--- config.mk ---
export PLATFORM = ihp-sg13g2
export DESIGN_NAME = sub_share_arbiter_flat
export DESIGN_NICKNAME = d
export VERILOG_FILES = /design/src/rtl/sub_share_arbiter_pkg.sv /design/src/rtl/sub_share_arbiter_if.sv /design/src/rtl/sub_arb_rr_pick.sv /design/src/rtl/sub_share_arbiter.sv /design/src/flat_wrapper.sv
export SDC_FILE = /design/constraint.sdc
export NUM_CORES = 1
export LEC_CHECK = 0
export BUFFER_PORTS_ARGS = -buffer_cell sg13g2_buf_2
export CORE_AREA = 18 18 81 84
export CTS_CLUSTER_SIZE = 8
export DETAILED_ROUTE_END_ITERATION = 6
export DIE_AREA = 0 0 99 102
export SYNTH_ARGS = -nofsm -noshare
export SYNTH_HDL_FRONTEND = slang
export SYNTH_SLANG_ARGS = --single-unit
export TNS_END_PERCENT = 20
--- constraint.sdc ---
create_clock -name CLK -period 0.9 [get_ports CLK]
set_input_delay 0.225 -clock CLK [delete_from_list [all_inputs] [get_ports CLK]]
set_output_delay 0.225 -clock CLK [all_outputs]
set_load 0.1 [all_outputs]
--- src/rtl/sub_share_arbiter_pkg.sv ---
// Shared types and helpers for the SUB-instance share arbiter.
// Contents: arbiter state enum, default NREQ/HOLD_MAX, one-hot to index.
package sub_arb_pkg;

    localparam int unsigned NREQ_DEFAULT     = 4;
    localparam int unsigned HOLD_MAX_DEFAULT = 8;
    localparam int unsigned NREQ_MAX         = 8;
    localparam int unsigned IDX_MAX_W        = 3;

    typedef enum logic [1:0] {
        ST_IDLE  = 2'd0,
        ST_OWNED = 2'd1,
        ST_GAP   = 2'd2
    } arb_state_e;

    // Index of the highest set bit; callers only pass one-hot or zero vectors.
    function automatic int unsigned onehot_to_idx(input logic [NREQ_MAX-1:0] oh);
        int unsigned idx;
        idx = 0;
        for (int unsigned i = 0; i < NREQ_MAX; i++) begin
            if (oh[IDX_MAX_W'(i)]) begin
                idx = i;
            end
        end
        return idx;
    endfunction

endpackage

--- src/rtl/sub_share_arbiter_if.sv ---
// Handshake/data bundle between the requesters and the share arbiter.
// master: requester side (REQ, RELEASE, IN_BUS) plus the shared instance output SUB_OUT.
// slave : arbiter side (GNT, SUB_IN, OUT_BUS, BUSY).
interface sub_share_arbiter_if #(
    parameter int unsigned NREQ = 4
) ();
    logic [NREQ-1:0] REQ;
    logic [NREQ-1:0] RELEASE;
    logic [NREQ-1:0] IN_BUS;
    logic            SUB_OUT;
    logic [NREQ-1:0] GNT;
    logic            SUB_IN;
    logic [NREQ-1:0] OUT_BUS;
    logic            BUSY;

    modport master (
        output REQ, RELEASE, IN_BUS, SUB_OUT,
        input  GNT, SUB_IN, OUT_BUS, BUSY
    );

    modport slave (
        input  REQ, RELEASE, IN_BUS, SUB_OUT,
        output GNT, SUB_IN, OUT_BUS, BUSY
    );
endinterface

--- src/rtl/sub_arb_rr_pick.sv ---
// Combinational rotated-priority pick: the first set request at or after ptr wins.
// Ports: req (request vector), ptr (starting index), win_oh (one-hot winner), valid (any request).
module sub_arb_rr_pick
    import sub_arb_pkg::*;
#(
    parameter  int unsigned NREQ  = NREQ_DEFAULT,
    localparam int unsigned IDX_W = (NREQ > 1) ? $clog2(NREQ) : 1
) (
    input  logic [NREQ-1:0]  req,
    input  logic [IDX_W-1:0] ptr,
    output logic [NREQ-1:0]  win_oh,
    output logic             valid
);

    int unsigned idx;

    // Walk NREQ positions starting at ptr, wrapping; the first hit is taken.
    always_comb begin
        win_oh = '0;
        valid  = 1'b0;
        idx    = 0;
        for (int unsigned k = 0; k < NREQ; k++) begin
            idx = (32'(ptr) + k) % NREQ;
            if (!valid && req[IDX_W'(idx)]) begin
                win_oh[IDX_W'(idx)] = 1'b1;
                valid               = 1'b1;
            end
        end
    end

endmodule

--- src/rtl/sub_share_arbiter.sv ---
// Round-robin arbiter time-sharing one SUB instance between NREQ requesters.
// Ports: CLK, RST (sync, active-high), bus (slave modport: REQ, RELEASE, IN_BUS,
//        SUB_OUT in; GNT, SUB_IN, OUT_BUS, BUSY out).
// Build option: define SUB_ARB_TIMEOUT_EN to preempt an owner after HOLD_MAX owned
// cycles when another requester is waiting.
module sub_share_arbiter
    import sub_arb_pkg::*;
#(
    parameter int unsigned NREQ     = NREQ_DEFAULT,
    parameter int unsigned HOLD_MAX = HOLD_MAX_DEFAULT
) (
    input logic              CLK,
    input logic              RST,
    sub_share_arbiter_if.slave bus
);

    localparam int unsigned IDX_W = (NREQ > 1) ? $clog2(NREQ) : 1;

    // Parameter range guards.
    if (NREQ < 1 || NREQ > NREQ_MAX) begin : g_bad_nreq
        $error("sub_share_arbiter: NREQ out of range");
    end
    if (HOLD_MAX < 1) begin : g_bad_hold
        $error("sub_share_arbiter: HOLD_MAX must be at least 1");
    end

    arb_state_e       state;
    logic [NREQ-1:0]  gnt_q;
    logic [IDX_W-1:0] ptr;

    logic [NREQ-1:0]  win_oh;
    logic             win_valid;
    logic [IDX_W-1:0] ptr_next;
    logic             own_rel;
    logic             own_req;
    logic             end_own;

    sub_arb_rr_pick #(.NREQ(NREQ)) u_pick (
        .req    (bus.REQ),
        .ptr    (ptr),
        .win_oh (win_oh),
        .valid  (win_valid)
    );

    // Pointer moves one past the winner so the new owner is last in line next time.
    assign ptr_next = IDX_W'((onehot_to_idx(NREQ_MAX'(win_oh)) + 1) % NREQ);

    // gnt_q is one-hot in OWNED, so masking picks out the owner's bits only.
    assign own_rel = |(bus.RELEASE & gnt_q);
    assign own_req = |(bus.REQ & gnt_q);

`ifdef SUB_ARB_TIMEOUT_EN
    localparam int unsigned HOLD_W = $clog2(HOLD_MAX + 1);

    logic [HOLD_W-1:0] hold;
    logic              preempt;

    // Held at zero outside OWNED so it starts from zero on every grant; saturates.
    always_ff @(posedge CLK) begin
        if (RST || state != ST_OWNED) begin
            hold <= '0;
        end else if (hold != HOLD_W'(HOLD_MAX)) begin
            hold <= hold + HOLD_W'(1);
        end
    end

    assign preempt = (hold == HOLD_W'(HOLD_MAX)) && (|(bus.REQ & ~gnt_q));
    assign end_own = own_rel || !own_req || preempt;
`else
    assign end_own = own_rel || !own_req;
`endif

    // Ownership FSM; RELEASE is only looked at in OWNED.
    always_ff @(posedge CLK) begin
        if (RST) begin
            state <= ST_IDLE;
            gnt_q <= '0;
            ptr   <= '0;
        end else begin
            case (state)
                ST_IDLE, ST_GAP: begin
                    if (win_valid) begin
                        state <= ST_OWNED;
                        gnt_q <= win_oh;
                        ptr   <= ptr_next;
                    end else begin
                        state <= ST_IDLE;
                        gnt_q <= '0;
                    end
                end
                ST_OWNED: begin
                    if (end_own) begin
                        state <= ST_GAP;
                        gnt_q <= '0;
                    end
                end
                default: begin
                    state <= ST_IDLE;
                    gnt_q <= '0;
                end
            endcase
        end
    end

    assign bus.GNT     = gnt_q;
    assign bus.BUSY    = (state == ST_OWNED);
    // gnt_q is zero outside OWNED, which forces SUB_IN and OUT_BUS low there.
    assign bus.SUB_IN  = |(bus.IN_BUS & gnt_q);
    assign bus.OUT_BUS = gnt_q & {NREQ{bus.SUB_OUT}};

endmodule

--- src/flat_wrapper.sv ---
// flat-port wrapper written by rule: the top's interface ports become plain ports
module sub_share_arbiter_flat import sub_arb_pkg::*;
#(
    parameter int unsigned NREQ     = NREQ_DEFAULT,
    parameter int unsigned HOLD_MAX = HOLD_MAX_DEFAULT
)
  (CLK, RST, bus_REQ, bus_RELEASE, bus_IN_BUS, bus_SUB_OUT, bus_GNT, bus_SUB_IN, bus_OUT_BUS, bus_BUSY);
  sub_share_arbiter_if #(.NREQ(NREQ)) bus_i ();
  input logic CLK;
  input logic RST;
  input wire logic [$bits(bus_i.REQ)-1:0] bus_REQ;
  input wire logic [$bits(bus_i.RELEASE)-1:0] bus_RELEASE;
  input wire logic [$bits(bus_i.IN_BUS)-1:0] bus_IN_BUS;
  input wire logic [$bits(bus_i.SUB_OUT)-1:0] bus_SUB_OUT;
  output wire logic [$bits(bus_i.GNT)-1:0] bus_GNT;
  output wire logic [$bits(bus_i.SUB_IN)-1:0] bus_SUB_IN;
  output wire logic [$bits(bus_i.OUT_BUS)-1:0] bus_OUT_BUS;
  output wire logic [$bits(bus_i.BUSY)-1:0] bus_BUSY;
  assign bus_i.REQ = bus_REQ;
  assign bus_i.RELEASE = bus_RELEASE;
  assign bus_i.IN_BUS = bus_IN_BUS;
  assign bus_i.SUB_OUT = bus_SUB_OUT;
  assign bus_GNT = bus_i.GNT;
  assign bus_SUB_IN = bus_i.SUB_IN;
  assign bus_OUT_BUS = bus_i.OUT_BUS;
  assign bus_BUSY = bus_i.BUSY;
  sub_share_arbiter #(.NREQ(NREQ), .HOLD_MAX(HOLD_MAX)) u_core (.CLK(CLK), .RST(RST), .bus(bus_i));
endmodule
--- ihp-sg13g2_excerpts/config.mk ---
# Some lines of ihp-sg13g2/config.mk
# The design's config.mk overrides what is set with ?=.
export DONT_USE_CELLS += \
sg13g2_lgcp_1 \
sg13g2_sighold \
sg13g2_slgcp_1 \
sg13g2_dfrbp_2
export IO_PLACER_V ?= Metal2
export IO_PLACER_H ?= Metal3
export CORE_MARGIN ?= 17.5
export PLACE_DENSITY ?= 0.65
export MIN_ROUTING_LAYER    ?= Metal2
export MAX_ROUTING_LAYER    ?= Metal5
--- ihp-sg13g2_excerpts/tech.lef ---
# Some lines of ihp-sg13g2/lef/sg13g2_tech.lef
LAYER Metal1
  TYPE ROUTING ;
  DIRECTION HORIZONTAL ;
  PITCH 0.42 ;
  WIDTH 0.16 ;
END Metal1
LAYER Metal2
  TYPE ROUTING ;
  DIRECTION VERTICAL ;
  PITCH 0.48 ;
  WIDTH 0.20 ;
END Metal2
LAYER Metal3
  TYPE ROUTING ;
  DIRECTION HORIZONTAL ;
  PITCH 0.42 ;
  WIDTH 0.20 ;
END Metal3
LAYER Metal4
  TYPE ROUTING ;
  DIRECTION VERTICAL ;
  PITCH 0.48 ;
  WIDTH 0.20 ;
END Metal4
LAYER Metal5
  TYPE ROUTING ;
  DIRECTION HORIZONTAL ;
  PITCH 0.42 ;
  WIDTH 0.20 ;
END Metal5
# Some lines of ihp-sg13g2/lef/sg13g2_stdcell.lef
SITE CoreSite
  CLASS CORE ;
  SIZE 0.48 BY 3.78 ;
END CoreSite
--- ihp-sg13g2_excerpts/setRC.tcl ---
# Some lines of ihp-sg13g2/setRC.tcl
# Resistance in kohm and capacitance in pF, per um of wire. Final timing uses extracted values instead.
set_layer_rc -layer Metal2 -resistance 2.53519E-03 -capacitance 1.69121E-04
set_layer_rc -layer Metal3 -resistance 1.54329E-03 -capacitance 1.82832E-04
set_layer_rc -layer Metal4 -resistance 6.31424E-04 -capacitance 1.66454E-04
set_layer_rc -layer Metal5 -resistance 6.84051E-04 -capacitance 8.57431E-05
set_wire_rc -signal -resistance 2.07259E-03 -capacitance 1.73072E-04
set_wire_rc -clock -resistance 2.48603E-03 -capacitance 1.44812E-04
--- ihp-sg13g2_excerpts/cells.lib ---
/* Excerpt of the cell library that the flow read, with its values unchanged. It holds, for a
   selection of cell families, the type with the most instances after synthesis (run 1). Some cells
   of the worst setup path after synthesis (run 1) are included. Some of that path's arcs have their
   delay table, with only the index points near the path's slews and loads. Where several tables fit
   an arc's edges, the slowest sets its delay; tables that set no delay on this path are left out.
   Further tables are examples, with their first few index points only. Other cells, attributes and
   tables are omitted. */
/* ihp-sg13g2/lib/sg13g2_stdcell_typ_1p20V_25C.lib */
library (sg13g2_stdcell_typ_1p20V_25C) {
  delay_model : table_lookup;
  capacitive_load_unit (1,pf);
  leakage_power_unit : "1pW";
  time_unit : "1ns";
  voltage_unit : "1V";
  nom_temperature : 25;
  nom_voltage : 1.2;
  operating_conditions (sg13g2_stdcell_typ_1p20V_25C) {
    process : 1;
    temperature : 25;
    voltage : 1.2;
  }
  power_lut_template (POWER_7x7ds1) {
    variable_1 : input_transition_time;
    variable_2 : total_output_net_capacitance;
  }
  lu_table_template (TIMING_DELAY_7x7ds1) {
    variable_1 : input_net_transition;
    variable_2 : total_output_net_capacitance;
  }
  power_lut_template (passive_POWER_7x1ds1) {
    variable_1 : input_transition_time;
  }
  cell (sg13g2_a21oi_1) {
    area : 9.072;
    cell_leakage_power : 114.477;
    pin (Y) {
      direction : "output";
      function : "!((A1*A2)+B1)";
    }
    pin (A1) {
      direction : "input";
      capacitance : 0.00301392;
    }
    pin (A2) {
      direction : "input";
      capacitance : 0.00304949;
    }
    pin (B1) {
      direction : "input";
      capacitance : 0.00287829;
    }
  }
  cell (sg13g2_a22oi_1) {
    area : 10.8486;
    pin (Y) {
      direction : "output";
      function : "!((A1*A2)+(B1*B2))";
      timing () {
        related_pin : "A1";
        timing_sense : negative_unate;
        timing_type : combinational;
        when : "(A2 * B1)";
        cell_rise (TIMING_DELAY_7x7ds1) {
          index_1 ("0.3294, 0.6408");
          index_2 ("0.001, 0.0234");
          values ( \
            "0.11957, 0.295256", \
            "0.143134, 0.372397" \
          );
        }
      }
    }
    pin (A1) {
      direction : "input";
      capacitance : 0.00310361;
    }
    pin (A2) {
      direction : "input";
      capacitance : 0.00309569;
    }
    pin (B1) {
      direction : "input";
      capacitance : 0.00303787;
    }
    pin (B2) {
      direction : "input";
      capacitance : 0.00301539;
    }
  }
  cell (sg13g2_and2_1) {
    area : 9.072;
    cell_leakage_power : 137.61;
    pin (X) {
      direction : "output";
      function : "(A*B)";
    }
    pin (A) {
      direction : "input";
      capacitance : 0.00254256;
    }
    pin (B) {
      direction : "input";
      capacitance : 0.00253612;
    }
  }
  cell (sg13g2_dfrbpq_1) {
    area : 48.9888;
    cell_leakage_power : 510.516;
    pin (Q) {
      direction : "output";
      function : "IQ";
      timing () {
        related_pin : "CLK";
        timing_sense : non_unate;
        timing_type : rising_edge;
        cell_fall (TIMING_DELAY_7x7ds1) {
          index_1 ("0.0186, 0.0966");
          index_2 ("0.108, 0.18");
          values ( \
            "0.396453, 0.555453", \
            "0.434144, 0.593605" \
          );
        }
      }
    }
    pin (CLK) {
      direction : "input";
      capacitance : 0.00276968;
      internal_power () {
        rise_power (passive_POWER_7x1ds1) {
          index_1 ("0.0186, 0.0966");
          values ( \
            "0.0110468, 0.0106605" \
          );
        }
      }
    }
    pin (D) {
      direction : "input";
      capacitance : 0.00141962;
    }
    pin (RESET_B) {
      direction : "input";
      capacitance : 0.00508666;
    }
    ff (IQ,IQN) {
      clear : "RESET_B'";
      clocked_on : "CLK";
      next_state : "D";
    }
  }
  cell (sg13g2_nand2_1) {
    area : 7.2576;
    pin (Y) {
      direction : "output";
      function : "!(A*B)";
      timing () {
        related_pin : "B";
        timing_sense : negative_unate;
        timing_type : combinational;
        cell_fall (TIMING_DELAY_7x7ds1) {
          index_1 ("0.0966, 0.174");
          index_2 ("0.039, 0.0648, 0.108");
          values ( \
            "0.229528, 0.335047, 0.5114", \
            "0.264002, 0.370969, 0.547623" \
          );
        }
      }
    }
    pin (A) {
      direction : "input";
      capacitance : 0.00288593;
    }
    pin (B) {
      direction : "input";
      capacitance : 0.00297812;
    }
  }
  cell (sg13g2_o21ai_1) {
    area : 9.072;
    cell_leakage_power : 126.64;
    pin (Y) {
      direction : "output";
      function : "!((A1+A2)*B1)";
      internal_power () {
        related_pin : "B1";
        rise_power (POWER_7x7ds1) {
          index_1 ("0.0186, 0.0966, 0.174");
          index_2 ("0.001, 0.0234");
          values ( \
            "0.00172614, 0.00224959", \
            "0.00156982, 0.00200902", \
            "0.00172095, 0.00186158" \
          );
        }
      }
    }
    pin (A1) {
      direction : "input";
      capacitance : 0.00337155;
    }
    pin (A2) {
      direction : "input";
      capacitance : 0.0033406;
    }
    pin (B1) {
      direction : "input";
      capacitance : 0.00320963;
    }
  }
}
== The excerpt's cells in the synthesized netlist (run 1) ==
{| class="wikitable"
|+ Cells by type
! cell type !! number !! total area (um^2)
|-
| dfrbpq_1 || 8 || 391.9
|-
| o21ai_1 || 8 || 72.6
|-
| a21oi_1 || 7 || 63.5
|-
| and2_1 || 7 || 63.5
|-
| a22oi_1 || 4 || 43.4
|-
| nand2_1 || 4 || 29.0
|-
| other types (13) || 34 || 310.3
|-
| all cells || 72 || 974.2
|}

== Slew, load and delay along the worst setup path after synthesis (run 1) ==
Ideal clock, no wire load.

* Path type: register to output
* Clock arrival at the launching flip-flop: 0.0000 ns

{| class="wikitable"
|+ Arcs
! cell type !! timing arc !! transitions !! input transition (ns) !! fanout !! output load (pF) !! arc delay (ns) !! output arrival (ns)
|-
| dfrbpq_1 || CLK -> Q || rise -> fall || 0.0000 || 6 || 0.1147 || 0.4022 || 0.4022
|-
| a22oi_1 || A1 -> Y || fall -> rise || 0.3513 || 1 || 0.0031 || 0.1380 || 0.5402
|-
| nand2_1 || B -> Y || rise -> fall || 0.1118 || 1 || 0.1000 || 0.4858 || 1.0261
|}

* Arrival: 1.0261 ns
* Required time: 0.6750 ns
* Slack: -0.3511 ns

==> results of run 1 <==
flip-flops by register name, summed over array words and instances, names as in the netlist:
name,flops
u_core.ptr,2
u_core.bus.GNT,4
u_core.state,2
path summary, 6_finish.rpt:
kind | start | endpoint | slack, ns | cells after the start
worst max-delay path | u_core.bus.GNT[3] | bus_SUB_IN | 0.009 | 3
worst min-delay path | RST | u_core.bus.GNT[0] | 0.22 | 2
worst max register to register | u_core.ptr[1] | u_core.ptr[0] | 0.009 | 5
worst min register to register | u_core.ptr[0] | u_core.ptr[0] | 0.36 | 2
synth_stat cells:
master,count
a21o_1,2
a21oi_1,7
a221oi_1,3
a22oi_1,4
and2_1,7
buf_1,1
dfrbpq_1,8
inv_1,6
nand2_1,4
nand2b_1,4
nand3_1,2
nand3b_1,1
nand4_1,2
nor2_1,3
nor2b_1,3
nor4_1,1
o21ai_1,8
or2_1,5
tiehi,1
where the power goes:
part	internal, mW	switching (mW)
clock	0.0659	0.0754
sequential	0.517	0.0187
combinational	0.125	0.183
total	0.708	0.277
per-layer routing:
layer / up-vias / part of all wire [%]
Metal1: 361 / -
Metal2: 295 / 53
Metal3: 13 / 45
Metal4: 0 / 2.6
Metal5: - / 0
through the flow:
step / utilization, % / std cells / area, µm² / total power [mW]
after floorplan: - / 79 / 1040 / 0.710
after global placement: 34.3 / 116 / 1380 / 0.797
after detailed placement: 34.3 / 116 / 1380 / 0.804
after CTS: 36.2 / 119 / 1450 / 0.961
after global routing: 39.2 / 126 / 1570 / 1.03
final: 39.2 / 126 / 1570 / 0.985
cells by family after synthesis:
family,after synthesis,share of synthesized area (%)
AO/OA/AOI/OAI,24,25.5
AND/OR/NAND/NOR,32,29.4
other,1,0.745
buffers and inverters,7,4.10
flip-flops,8,40.2
final cells by class:
type	instances	area (µm²)	share of cell area, %
tie cells	8	58.1	3.70
flip-flops and latches	8	399	25.4
inverters	6	38.1	2.42
clock buffers	3	27.2	1.73
multi-input cells	56	555	35.3
repair buffers	45	494	31.4
timing repair:
action,CTS,global route
pin swaps,0,7
endpoints found under the hold margin,0,0
resized for setup,8,9
setup buffers,0,7
setup endpoints to repair,5,12
gates cloned,0,0
worst max-delay path, stage by stage (launching register included):
cell and delay [ns]:
dfrbpq_2 0.22, a22oi_1 0.11, nand2_2 0.08, buf_8 0.11
==> results.md, run 1 <==
* Pin count of the biggest net entering global routing at 8
* Maximum fanout along the worst path at 6
* Metal4 global-route usage at 0%
* I/O pin cnt at 25
* Grt ovf at 0
* Setup TNS at 0 ns
* First-pass GRT wire length at 4.16 mm
* Nets at 143
* GRT Max-Usage Layer: Metal2
* Minimum clock period at ~0.89 ns
* CTS H-tree lvls at 1
* Max-fanout violation count at 0
* Synth Instances at 72
* Initial Utilization at 24.3%
* Setup WS post-layout at between 0.009 and 0.01 ns
* Crit Path Category: reg -> out
* Synth area leaders: dfrbpq_1, o21ai_1, a21oi_1, and2_1, or2_1
* Pre-Repair DR Iteration Count at 4
* DRT Wirelength at 2.66 mm
* P&R area growth vs syn at 61.3%
* Yosys reg bits at 8
* Synthesized area per cell at roughly 14 µm²
* Initial DRC count at 54
* Leak Pwr at 162 nW
* RSZ-0062 raised after global routing: true
* Cell Area, Synth at 974 µm²
* CP Capture Type: output port
* Hold bufs inserted after CTS at 0
* Share of the synthesized area in the top cell type at 40.2%
* CTS clk-pin slew, worst paths at 0.05 ns
* Max cap viols at 0
* CTS tree: built
* Number of global-route vias before repair at 651
* # Taps at 0
* Clk_skew at 0.00541 ns
* Max IR drop VDD at approximately 0.0031 V
* CTS Sinks at 8
* Clock Tree Buf Depth at 2
* Seq/Total Area, Yosys at just over 40%
* DRC at 0
* Worst slack, placed at -0.0990 ns
* Fin Hold WS at 0.218 ns
* Final Max Tran Viols at 0
* Total CTS buffers at 3
* Setup Viol. Count Final at 0
* Worst EP arrival at 0.67 ns
* Peak Freq at 1.12 GHz
* Total track usage at 3.69%
* WL Metal3 at 1.19 mm
* Post-DP HPWL at 2.19 mm
* Share of cells above drive strength 1 at about a third
* Antenna violations before repair at 0
* # diodes at 0
* Die H at 102 µm
* Power per Cell Area at 627 nW/µm²
* Worst Hold Class: in -> reg
* FP Rows at 17
* Metal2 Use GR at 9.36%
* Status: complete, no violations
* Routed WL per cell at ~21 µm
* Antenna Violating Nets Remaining at 0
* Hold Vio Cnt, Final at 0
* Worst setup SP type: register
* Pin slew with the least headroom to its limit at ~0.22 ns
* Routed Metal4 length at 70 µm
* Via count at around 670
* Slew HR at 91.3%
* Final weighted congestion in routability-driven placement at 0.453
* Metal3 Resource Use GR at 5.76%
* Die width at 99 µm
* Clock Latency Late Sink at 0.15 ns
* Library cells used by synthesis at 19
* WL Metal2 at 1.40 mm
* Yosys Warn Count at 1
* Root Driver: buf_2
* Die ar. at 10100 µm²
* Core area at 4010 µm²
* WP data required at 0.67 ns
* Biggest area consumer among synthesized cells: dfrbpq_1
* Commonest non-fill, non-tap cells in the layout: buf_2, buf_1, o21ai_1, tiehi, a21oi_1
* Port Buffers at 24
* Final period util at 99.0%
* Fill cells at 264
* Vias per cell at around 5.3
* Most common cell after layout, fill and taps aside: buf_2
Power figures use the tool's default switching activity.
==> run 2: changes to the inputs <==
--- a/config.mk
+++ b/config.mk
@@ -6,10 +6,12 @@
 export NUM_CORES = 1
 export LEC_CHECK = 0
 export BUFFER_PORTS_ARGS = -buffer_cell sg13g2_buf_2
-export CORE_AREA = 18 18 81 84
+export CELL_PAD_IN_SITES_DETAIL_PLACEMENT = 1
+export CELL_PAD_IN_SITES_GLOBAL_PLACEMENT = 2
+export CORE_UTILIZATION = 25
 export CTS_CLUSTER_SIZE = 8
 export DETAILED_ROUTE_END_ITERATION = 6
-export DIE_AREA = 0 0 99 102
+export PLACE_DENSITY_LB_ADDON = 0.1
 export SYNTH_ARGS = -nofsm -noshare
 export SYNTH_HDL_FRONTEND = slang
 export SYNTH_SLANG_ARGS = --single-unit
==> results.md, run 2 (synthesized netlist as in run 1, its figures left out) <==
* Root Driver: buf_2
* Die H at around 97 µm
* Initial DRC count at 31
* Worst setup SP type: register
* Commonest non-fill, non-tap cells in the layout: buf_2, buf_1, o21ai_1, tiehi, buf_8
* Worst EP arrival at 0.71 ns
* Grt ovf at 0
* Max cap viols at 0
* Minimum clock period at ~0.94 ns
* Leak Pwr at 129 nW
* Fill cells at 299
* Port Buffers at 24
* Antenna violations before repair at 0
* Clk_skew at 0.0139 ns
* DRC at 0
* Worst Hold Launch: RST
* Max reg flops at 4
* First-pass GRT wire length at 4.69 mm
* Hold Vio Cnt, Final at 0
* Power per Cell Area at 631 nW/µm²
* Final period util at 104%
* Final Max Tran Viols at 0
* Cell Chain, Critical Path: buf_8 -> a22oi_1 -> nand2_2 -> buf_8
* CTS clk-pin slew, worst paths at ~0.060 ns
* Status: finished with violations
* Clock Tree Buf Depth at 2
* Crit Path Category: reg -> out
* CTS tree: built
* Worst setup path start: u_core.bus.GNT[1]
* WP data required at roughly 0.67 ns
* Pin slew with the least headroom to its limit at 0.219 ns
* Total track usage at 4.69%
* FP Rows at 16
* # Taps at 0
* RR Startpoint: u_core.bus.GNT[1]
* Post-DP HPWL at 2.46 mm
* Worst slack, placed at -0.0835 ns
* Setup WS post-layout at -0.0357 ns
* I/O pin cnt at 25
* Maximum fanout along the worst path at 3
* Failing checks: setup timing
* Worst Hold Class: in -> reg
* Vias per cell at just over 5
* RSZ-0062 raised after global routing: true
* DP Cell Count at 119
* Antenna Violating Nets Remaining at 0
* Nets at 147
* Pin count of the biggest net entering global routing at 8
* Max-fanout violation count at 0
* Max IR drop VDD at 0.00359 V
* Pre-Repair DR Iteration Count at 4
* CTS Sinks at 8
* Design Area, Final at ~1600 µm²
* P&R area growth vs syn at 64.6%
* Clock Latency Late Sink at between 0.15 and 0.2 ns
* Finished Layout Cells at 131
* Final weighted congestion in routability-driven placement at around 0.45
* Initial Utilization at 26.0%
* Most common cell after layout, fill and taps aside: buf_2
* CTS H-tree lvls at 1
* CP max stage delay at about 0.20 ns
* # diodes at 0
* Routed WL per cell at 22.9 µm
* CP Capture Type: output port
* Die width at 97.4 µm
* Slowest-stage cell, CP: dfrbpq_2
* Setup Viol. Count Final at 2
* Via count at 674
* DRT Wirelength at 3.00 mm
* Peak Freq at approximately 1.1 GHz
* Slew HR at 91.3%
* Die ar. at 9490 µm²
* Total CTS buffers at 3
* Share of cells above drive strength 1 at 36.6%
* Number of global-route vias before repair at 721
* Core area at 3740 µm²
* Most used cell, CP: buf_8
* DP Area at ~1400 µm²
## run 2: cell types whose count changed in the layout (fill, tap and decap cells not counted)
cell and change:
buf_1 +3, buf_8 +2, dfrbpq_1 -2, dfrbpq_2 +2, buf_16 -1, buf_2 +1
inv_2 +1, inv_4 -1
## run 2: cell type report
cell class / count / area (µm²) / area share, %
multi-input combinational: 56 / 555 / 34.6
timing repair buffer: 49 / 519 / 32.4
tie: 8 / 58.1 / 3.62
inverter: 6 / 34.5 / 2.15
sequential: 8 / 403 / 25.1
clock buffer: 4 / 34.5 / 2.15
## run 2: worst max-delay path, delay by kind of cell (launching register included)
| family | cells | cell delay (ns) |
|---|---|---|
| DFF | 1 | 0.20 |
| and+or+nand+nor | 1 | 0.08 |
| AOI/OAI and AO/OA | 1 | 0.09 |
| buffers and inverters | 2 | 0.20 |
## run 2: per-stage QoR
stage          total power [mW]  utilization (%)  setup TNS, ns  hold WS [ns]
5_1_grt                    1.07             42.8         -0.652         0.234
3_5_place_dp              0.814             37.4         -0.345         0.328
2_1_floorplan             0.710                -         -0.212         0.305
3_3_place_gp              0.808             37.4         -0.170         0.327
4_1_cts                    1.01             41.5        -0.0744         0.240
6_report                   1.01             42.8        -0.0375         0.241
## run 2: path summary, 6_finish.rpt
kind              slack, ns  depth (start not counted)           endpoint
setup / recovery      -0.04                          4         bus_SUB_IN
hold / removal         0.24                          2  u_core.bus.GNT[0]
setup reg to reg          0                          6  u_core.bus.GNT[3]
hold reg to reg        0.34                          2      u_core.ptr[0]
## run 2: power by group
group | internal, mW | switching, mW | total (mW)
logic | 0.126 | 0.189 | 0.316
clock network | 0.0784 | 0.0818 | 0.160
registers | 0.519 | 0.0169 | 0.536
## run 2: routing by layer
| layer | wire, µm | track usage (%) |
|---|---|---|
| Metal3 | 1390 | 7.38 |
| Metal4 | 26 | 0 |
| Metal2 | 1580 | 12.0 |
| Metal5 | 0 | 0 |
## run 2: what timing repair did
action,in CTS,in global routing
setup buffers,4,4
pin swaps,10,6
setup endpoints to repair,10,12
hold buffers,0,0
gates resized for setup,14,6
==> run 3: changes to the inputs <==
--- a/config.mk
+++ b/config.mk
@@ -11,7 +11,8 @@
 export CORE_UTILIZATION = 25
 export CTS_CLUSTER_SIZE = 8
 export DETAILED_ROUTE_END_ITERATION = 6
-export PLACE_DENSITY_LB_ADDON = 0.1
+export PLACE_DENSITY = 0.75
+export SETUP_SLACK_MARGIN = 0.05
 export SYNTH_ARGS = -nofsm -noshare
 export SYNTH_HDL_FRONTEND = slang
 export SYNTH_SLANG_ARGS = --single-unit
==> results.md, run 3 (synthesized netlist as in run 1, its figures left out) <==
* Internal cell power at 734 µW
* DRT Wirelength at 2.91 mm
* Sequential Power Share at 52.3%
* First-pass GRT wire length at 4.63 mm
* Crit path buffers/inverters at 2
* Net Sw Frac at 28.1%
* Max cap viols at 0
* Antenna Violating Nets Remaining at 0
* Worst setup path start: u_core.bus.GNT[3]
* Clk_skew at 0.00174 ns
* Combinational fraction of design power at 32.2%
* # Taps at 0
* Leak Pwr at 128 nW
* Antenna violations before repair at 0
* WP data required at around 0.67 ns
* CTS Sinks at 8
* Core area at 3740 µm²
* Design Area, Final at 1690 µm²
* Hold bufs inserted after CTS at 0
* Clock Tree Buf Depth at 2
* Finished Core Util at between 40% and 50%
* Port Buffers at 24
* # diodes at 0
* I/O pin cnt at 25
* Pin count of the biggest net entering global routing at 7
* Most common cell after layout, fill and taps aside: buf_2
* Fill cells at 283
* Pre-Repair DR Iteration Count at 4
* Maximum fanout along the worst path at 3
* Initial Utilization at between 20% and 30%
* Crit path max-delay family: flip-flops
* Initial DRC count at 25
* FP Rows at 16
* Minimum clock period at 0.948 ns
* Slowest-stage cell, CP: dfrbpq_2
* Final weighted congestion in routability-driven placement at 0.456
* Failing checks: setup timing
* Clk pwr share at between 15 and 20%
* Worst EP arrival at roughly 0.72 ns
* Worst slack, placed at -0.121 ns
* Die H at 97.4 µm
* Number of global-route vias before repair at 672
* RR Startpoint: u_core.bus.GNT[3]
* Final period util at 105%
* Slew HR at 89.5%
* Max-fanout violation count at 0
* Via count at 673
* Clock Latency Late Sink at 0.15 ns
* Peak Freq at 1.05 GHz
* Setup Viol. Count Final at 5
* Post-DP HPWL at 2.35 mm
* RSZ-0062 raised after global routing: true
* CTS tree: built
* Die width at 97.4 µm
* Total CTS buffers at 3
* Status: finished with violations
* Final Max Tran Viols at 0
* Worst Hold Launch: RST
* Die ar. at between 9000 and 10000 µm²
* Worst setup SP type: register
* P_sw at roughly 290 µW
* Nets at 148
* CTS clk-pin slew, worst paths at 0.05 ns
* CTS H-tree lvls at 1
* Root Driver: buf_2
* Cell Chain, Critical Path: buf_8 -> a22oi_1 -> nand2_2 -> buf_8
* Max IR drop VDD at about 0.0031 V
* Share of cells above drive strength 1 at 36.4%
* Worst Hold Class: in -> reg
* Hold Vio Cnt, Final at 0
* Grt ovf at 0
* Crit Path Category: reg -> out
* Total track usage at 4.55%
* DP Area at 1430 µm²
* CP Capture Type: output port
* DRC at 0
* Commonest non-fill, non-tap cells in the layout: buf_2, buf_1, o21ai_1, tiehi
* Vias per cell at about 5.1
* Most used cell, CP: buf_8
* P&R area growth vs syn at 73.7%
* Pin slew with the least headroom to its limit at 0.263 ns
* Setup WS post-layout at -0.0479 ns
* Power per Cell Area at approximately 600 nW/µm²
* CP max stage delay at 0.20 ns
* Routed WL per cell at 22.0 µm
* Max reg flops at 4
run 3: changes by cell type in the layout (fill, tap and decap cells not counted):
| cell | before | now |
|---|---|---|
| buf_16 | 0 | 3 |
| buf_1 | 19 | 21 |
| buf_2 | 26 | 24 |
| buf_8 | 7 | 5 |
| nand2_1 | 2 | 1 |
| nand2_2 | 2 | 3 |
run 3: per-layer routing:
metal | vias up | routed length (µm) | GRT usage (%) | share of wire, %
Metal5 | - | 0 | 0 | 0
Metal4 | 0 | 16 | 0 | 0.55
Metal3 | 3 | 1280 | 6.76 | 44
Metal2 | 295 | 1610 | 12.2 | 55
Metal1 | 375 | - | - | -
run 3: through the flow:
stage / instances / hold slack (ns) / power (mW) / setup TNS (ns)
6_report: 132 / 0.234 / 1.02 / -0.177
5_1_grt: 132 / 0.223 / 1.07 / -0.811
4_1_cts: 128 / 0.224 / 1.01 / -0.135
3_5_place_dp: 124 / 0.370 / 0.814 / -0.603
3_3_place_gp: 124 / 0.364 / 0.812 / -0.516
2_1_floorplan: 79 / 0.305 / 0.710 / -0.212
run 3: final timing paths:
path | to | slack (ns) | depth (start not counted)
max reg2reg | u_core.state[0] | -0.05 | 4
max | bus_SUB_IN | -0.05 | 4
min | u_core.ptr[1] | 0.23 | 2
min reg2reg | u_core.state[1] | 0.40 | 3
run 3: layout make-up:
class | instances | area (µm²) | share of cell area, %
flip-flops and latches | 8 | 403 | 23.8
multi-input cells | 56 | 559 | 33.0
clock buffers | 4 | 34.5 | 2.04
tie cells | 8 | 58.1 | 3.43
repair buffers | 50 | 604 | 35.7
inverters | 6 | 34.5 | 2.04
run 3: repair_timing:
action	CTS	global route
pin swaps	2	9
endpoints found under the setup margin	14	16
setup buffers	0	4
gates resized for setup	20	6
run 3: power by group through the flow:
stage / logic, mW / registers [mW] / clock network, mW
finish: 0.329 / 0.534 / 0.158
floorplan: 0.138 / 0.572 / 0
global placement: 0.276 / 0.535 / 0
CTS: 0.316 / 0.530 / 0.166
global route: 0.353 / 0.535 / 0.178
detailed placement: 0.278 / 0.536 / 0
